$ cat src/rtl/sbox_server_pkg.sv
// Shared constants, FSM encoding and GF(2^8) helpers for the SBOX lookup responder.
// All arithmetic is modulo x^8+x^4+x^3+x+1.
package sbox_server_pkg;

    localparam logic [7:0] AES_POLY     = 8'h1B;
    localparam logic [7:0] AFFINE_C     = 8'h63;
    localparam logic [7:0] INV_AFFINE_C = 8'h05;

    localparam logic [0:0] ST_INIT  = 1'b0;
    localparam logic [0:0] ST_READY = 1'b1;

    function automatic logic [7:0] gf_mul(input logic [7:0] a, input logic [7:0] b);
        logic [7:0] p;
        logic [7:0] x;
        p = 8'h00;
        x = a;
        for (int i = 0; i < 8; i++) begin
            if (b[i]) begin
                p = p ^ x;
            end else begin
                p = p;
            end
            if (x[7]) begin
                x = {x[6:0], 1'b0} ^ AES_POLY;
            end else begin
                x = {x[6:0], 1'b0};
            end
        end
        return p;
    endfunction

    // a^254 is the multiplicative inverse, and maps 0 to 0 for free.
    function automatic logic [7:0] gf_inv(input logic [7:0] a);
        logic [7:0] sq;
        logic [7:0] r;
        sq = a;
        r  = 8'h01;
        for (int i = 1; i < 8; i++) begin
            sq = gf_mul(sq, sq);
            r  = gf_mul(r, sq);
        end
        return r;
    endfunction

    function automatic logic [7:0] affine_fwd(input logic [7:0] a);
        return a ^ {a[6:0], a[7]} ^ {a[5:0], a[7:6]} ^ {a[4:0], a[7:5]} ^ {a[3:0], a[7:4]} ^ AFFINE_C;
    endfunction

    function automatic logic [7:0] affine_inv(input logic [7:0] b);
        return {b[6:0], b[7]} ^ {b[4:0], b[7:5]} ^ {b[1:0], b[7:2]} ^ INV_AFFINE_C;
    endfunction

endpackage

$ cat src/rtl/sbox_server_gf_core.sv
// Combinational S-box datapath: forward is GF inverse then affine,
// inverse mode is inverse affine then GF inverse.
module sbox_gf_core
    import sbox_server_pkg::*;
(
    input  logic [7:0] a,
    input  logic       inv_mode,
    output logic [7:0] y
);

    // Select substitution direction.
    always_comb begin
        y = 8'h00;
        if (inv_mode) begin
            y = gf_inv(affine_inv(a));
        end else begin
            y = affine_fwd(gf_inv(a));
        end
    end

endmodule

$ cat src/rtl/sbox_server.sv
// SBOX lookup responder: one request per cycle, result registered one cycle later.
// The inverse table is filled from the forward datapath after reset when INIT_ON_RESET=1.
module sbox_server
    import sbox_server_pkg::*;
#(
    parameter bit INIT_ON_RESET = 1'b1,
    parameter bit ERR_ENABLE    = 1'b1
) (
    input  logic       clk,
    input  logic       rst_n,
    input  logic [7:0] sbox_in,
    input  logic       sbox_en_de_in,
    input  logic       ce,
    input  logic       re,
    output logic [7:0] sbox_out,
    output logic       init_done,
    output logic       req_err
);

    logic [0:0] r_state;
    logic [7:0] r_cnt;
    logic [7:0] r_out;
    logic       r_init_done;
    logic       r_req_err;

    logic       w_req;
    logic       w_ready;
    logic       w_lookup_inv;
    logic [7:0] w_core_y;
    logic [7:0] w_inv_y;
    logic [7:0] w_result;

    assign w_req   = ce & re;
    assign w_ready = (r_state == ST_READY);

    sbox_gf_core u_lookup_core (
        .a        (sbox_in),
        .inv_mode (w_lookup_inv),
        .y        (w_core_y)
    );

    generate
        if (INIT_ON_RESET) begin : g_table
            logic [7:0] r_inv_tab [256];
            logic [7:0] w_fwd_cnt;

            assign w_lookup_inv = 1'b0;

            sbox_gf_core u_init_core (
                .a        (r_cnt),
                .inv_mode (1'b0),
                .y        (w_fwd_cnt)
            );

            // Table fill: entry fwd(cnt) holds cnt; contents are don't-care until READY.
            always_ff @(posedge clk) begin
                if (r_state == ST_INIT) begin
                    r_inv_tab[w_fwd_cnt] <= r_cnt;
                end
            end

            assign w_inv_y = r_inv_tab[sbox_in];
        end else begin : g_comb
            assign w_lookup_inv = ~sbox_en_de_in;
            assign w_inv_y      = w_core_y;
        end
    endgenerate

    assign w_result = sbox_en_de_in ? w_core_y : w_inv_y;

    // Init sequencer: 256 fill cycles, then READY until the next reset.
    always_ff @(posedge clk or negedge rst_n) begin
        if (!rst_n) begin
            r_state     <= INIT_ON_RESET ? ST_INIT : ST_READY;
            r_cnt       <= 8'h00;
            r_init_done <= 1'b0;
        end else begin
            case (r_state)
                ST_INIT: begin
                    r_cnt <= r_cnt + 8'h01;
                    if (r_cnt == 8'hFF) begin
                        r_state     <= ST_READY;
                        r_init_done <= 1'b1;
                    end
                end
                ST_READY: begin
                    r_init_done <= 1'b1;
                end
                default: begin
                    r_state     <= ST_INIT;
                    r_cnt       <= 8'h00;
                    r_init_done <= 1'b0;
                end
            endcase
        end
    end

    // Output and error registers; sbox_out holds when no request is made.
    always_ff @(posedge clk or negedge rst_n) begin
        if (!rst_n) begin
            r_out     <= 8'h00;
            r_req_err <= 1'b0;
        end else begin
            r_req_err <= 1'b0;
            if (w_req) begin
                if (w_ready) begin
                    r_out <= w_result;
                end else begin
                    r_out     <= 8'h00;
                    r_req_err <= ERR_ENABLE;
                end
            end
        end
    end

    assign sbox_out  = r_out;
    assign init_done = r_init_done;
    assign req_err   = r_req_err;

endmodule

$ cat config.mk
export PLATFORM = asap7
export DESIGN_NAME = sbox_server
export DESIGN_NICKNAME = d
export VERILOG_FILES = /design/src/rtl/sbox_server_pkg.sv /design/src/rtl/sbox_server_gf_core.sv /design/src/rtl/sbox_server.sv
export SDC_FILE = /design/constraint.sdc
export NUM_CORES = 2
export LEC_CHECK = 0
export ABC_CLOCK_PERIOD_IN_PS = 2170
export BUFFER_PORTS_ARGS = -buffer_cell BUFx2_ASAP7_75t_R
export CORE_MARGIN = 1
export CORE_UTILIZATION = 55
export CORNER = TC
export CTS_CLUSTER_SIZE = 24
export DETAILED_ROUTE_END_ITERATION = 6
export GPL_ROUTABILITY_DRIVEN = 0
export PLACE_DENSITY_LB_ADDON = 0.15
export SLEW_MARGIN = 20
export SYNTH_ARGS = -nofsm -noshare
export SYNTH_HDL_FRONTEND = slang
export SYNTH_HIERARCHICAL = 1
export SYNTH_MINIMUM_KEEP_SIZE = 0
export SYNTH_SLANG_ARGS = --single-unit
export TNS_END_PERCENT = 50
$ cat constraint.sdc
# times in ps, capacitances in fF
create_clock -name clk -period 2170 [get_ports clk]
set_input_delay 217 -clock clk [delete_from_list [all_inputs] [get_ports clk]]
set_output_delay 217 -clock clk [all_outputs]
set_load 2 [all_outputs]
==> flow_summary.yaml <==
logic_synthesis:
  avgSynthCellArea_um2: 0.1272
  yosys_warnings: 34
  synthCells: 17200
  yosys.area.top_type: "DFFHQNx1"
  ys_seq_elements: 2067
  netlist_area_um2: 2189
  synthTopCellsByArea: "DFFHQNx1 (27%), XNOR2x2 (13%), OA21x2 (11%)"
  async_flop_share_pct: 0.9192
  ys_seq_area_share_pct: 27.62
  synthFlopType: "DFFHQNx1"
  synth_top_area_share_pct: 27.29
  synth.distinct_cells: 54
routing:
  vias: 158900
  firstDrtPassIters: 5
  wl_per_cell_um: 3.028
  drt-initial-drc-count: 3410
  vias_per_cell: 8.570
  drtAntennaViolNets: 0
  drcViolationCount: 0
  routed_wl_um: 56130
die:
  chipWidth_um: 65.08
  rows: 233
  start_util_pct: 55.21
  die_area_um2: 4236
  ioPinCount: 23
  die_h_um: 65.08
  core_area_um2: 3964
grt:
  grt_pass1_wl_um: 80720
  grt_max_degree: 154
  grt_pass1_vias: 134100
  grt_util_m2_pct: 38.38
  track_usage_pct: 15.02
  grt_util_m3_pct: 30.26
  grt_overflow: 0
  grtUsagem4_pct: 3.183
  grt_most_used_layer: "M2"
flow_run:
  maxCapViolCount: 0
timing:
  final_hold_viol_count: 0
  worst_slack_ps: -109.1
  slew-limit-headroom_pct: 3.894
  max_freq_mhz: 438.8
  rsz0062_at_grt: "true"
  hold_ws_ps: 63.56
  setup_viol: 2053
  tightest_slew_ps: 307.5
  clock_skew_ps: 18.79
  finalCritPeriodShare_pct: 105.0
  fin_crit_ps: 2279
  slew_violations: 0
  tns_ps: -176584
placement:
  preCtsSetupSlack_ps: -107.7
  io_buffers: 22
  hpwl_um: 37700
finish:
  final_layout_size_suffix_gt1_share_pct: 54.49
  fin_util_pct: 60.51
  fin_nets: 17760
  synthToLayoutAreaGrowth_pct: 9.614
  antennaDiodeCount: 0
worst_hold_path:
  hold_depth: 2
  hp-class: "reg -> reg"
  min_from: "g_table.r_inv_tab[207][4]$_DFFE_PP_"
worst_setup_path:
  reg2reg_from: "r_cnt[0]$_DFFE_PN0N_"
  required_ps: 2265
  crit_path_start: "r_cnt[0]$_DFFE_PN0N_"
  worst_ep_arrival_time_ps: 2374
  cpPeakStageDelay_ps: 83
  crit_type: "reg -> reg"
  crit_cells: 72
  cp-end-kind: "register"
  start_kind: "register"
  crit_top_cell: "XNOR2x2"
  rr_worst_depth: 72
  crit_fanout: 8
  crit_buf_inv: 15
  crit_slowest_cell: "DFFASRHQNx1"
  cp_top_family: "XOR/XNOR gates"
clocking:
  clock_latency_ps: 120
  root_buffer: "BUFx16f"
  hold_buffers: 0
  cts_sinks: 2067
  clk_pin_slew_ps: 17
  cts_made_buffers: 105
  cts_tree: "built"
  h-tree-depth: 3
  clockBufferDepth: 3
run_status:
  status: "complete, but fails checks"
  violations: "setup timing"
==> cell usage after synthesis, drive strengths merged, types with 65 or more instances <==
cell type and instances:
AND4 65, OAI21 202, BUF 1406, OR3 549
AOI211 221, AO22 78, XNOR2 1966, INV 681
OA211 801, AND2 1235, AND3 338, AO221 77
OR2 496, AO21 836, NAND2 2559, OA21 2283
XOR2 318, AO211 132, DFFHQN 2048, NOR2 298
OR4 192
==> worst min-delay path: stages, from the launching register on <==
cell and delay, ps:
DFFHQNx1 52, NAND2x1 9, OA21x2 16
==> through the flow <==
stage | area (µm²) | instances
3_3_place_gp | 2275 | 18040
5_1_grt | 2399 | 18540
3_5_place_dp | 2275 | 18040
6_report | 2399 | 18540
2_1_floorplan | 2243 | 17220
4_1_cts | 2365 | 18390
==> kinds of logic after synthesis <==
kind of cell | after synthesis | synth area share, %
compound gates | 4927 | 25.48
xor+xnor | 2284 | 16.85
fa+ha+maj | 6 | 0.03597
buf+inv | 2087 | 6.217
flops | 2067 | 27.62
other cells | 2 | 0.003997
simple gates | 5827 | 23.80
==> cells in the final DEF (no fill, tap or decap), drive strengths merged, types with 23 or more instances in the layout <==
cell    Yosys  routed
NAND2    2559    2584
OAI21     202     203
OR3       549     549
INV       681     694
DFFHQN   2048    2048
AO32       44      44
AO21      836     836
AOI22      48      48
OA33       44      44
BUF      1406    1954
XOR2      318     318
OA211     801     801
OR2       496     520
AO33       31      31
OA221      23      23
AND4       65      65
XNOR2    1966    1966
AND3      338     338
NOR2      298     298
OR4       192     192
AO221      77      77
OA21     2283    2283
NAND3      50      50
AND2     1235    1237
AOI21      64      64
AO211     132     132
NOR3       30      30
AO22       78      78
AOI211    221     221
==> timing repair <==
action / in CTS / in global routing
gates cloned: 59 / 38
pin swaps: 146 / 115
resized for setup: 283 / 295
setup endpoints to repair: 2048 / 2056
setup buffers: 104 / 96
==> cell type report <==
class,instances,area [µm²]
flip-flops and latches,2067,604.4
inverters,681,30.97
tie cells,21,0.9185
clock inverters,19,3.368
multi-input cells,13100,1488
repair buffers,1779,194.3
well taps,701,20.44
fillers,20540,1565
clock buffers,175,56.92
==> flip-flops by register name (all words and copies together) (netlist names) <==
name / count
g_table.r_inv_tab: 2048
r_cnt: 8
sbox_out: 8
init_done: 1
r_state: 1
req_err: 1
==> final timing paths <==
| check | endpoint | slack, ps |
|---|---|---|
| min in group asynchronous | r_state$_DFF_PN0_ | 106 |
| hold reg to reg | g_table.r_inv_tab[207][4]$_DFFE_PP_ | 64 |
| max in group asynchronous | sbox_out[5]$_DFFE_PN0P_ | 2017 |
| setup / recovery | g_table.r_inv_tab[188][2]$_DFFE_PP_ | -109 |
| setup reg to reg | g_table.r_inv_tab[188][2]$_DFFE_PP_ | -109 |
| hold / removal | g_table.r_inv_tab[207][4]$_DFFE_PP_ | 64 |
==> layer usage <==
metal  vias to the layer above  part of all wire [%]  wire length [µm]
M7                           -                     0                 0
M6                           0                 0.020                11
M5                          12                   1.1               624
M4                         427                    12              6643
M3                        9421                    48             26980
M2                       90240                    39             21870
M1                       58780                     -                 -
Power is left out: the tool's default activity adds up to more than one toggle a clock period on the data nets, which glitch-free logic cannot reach.
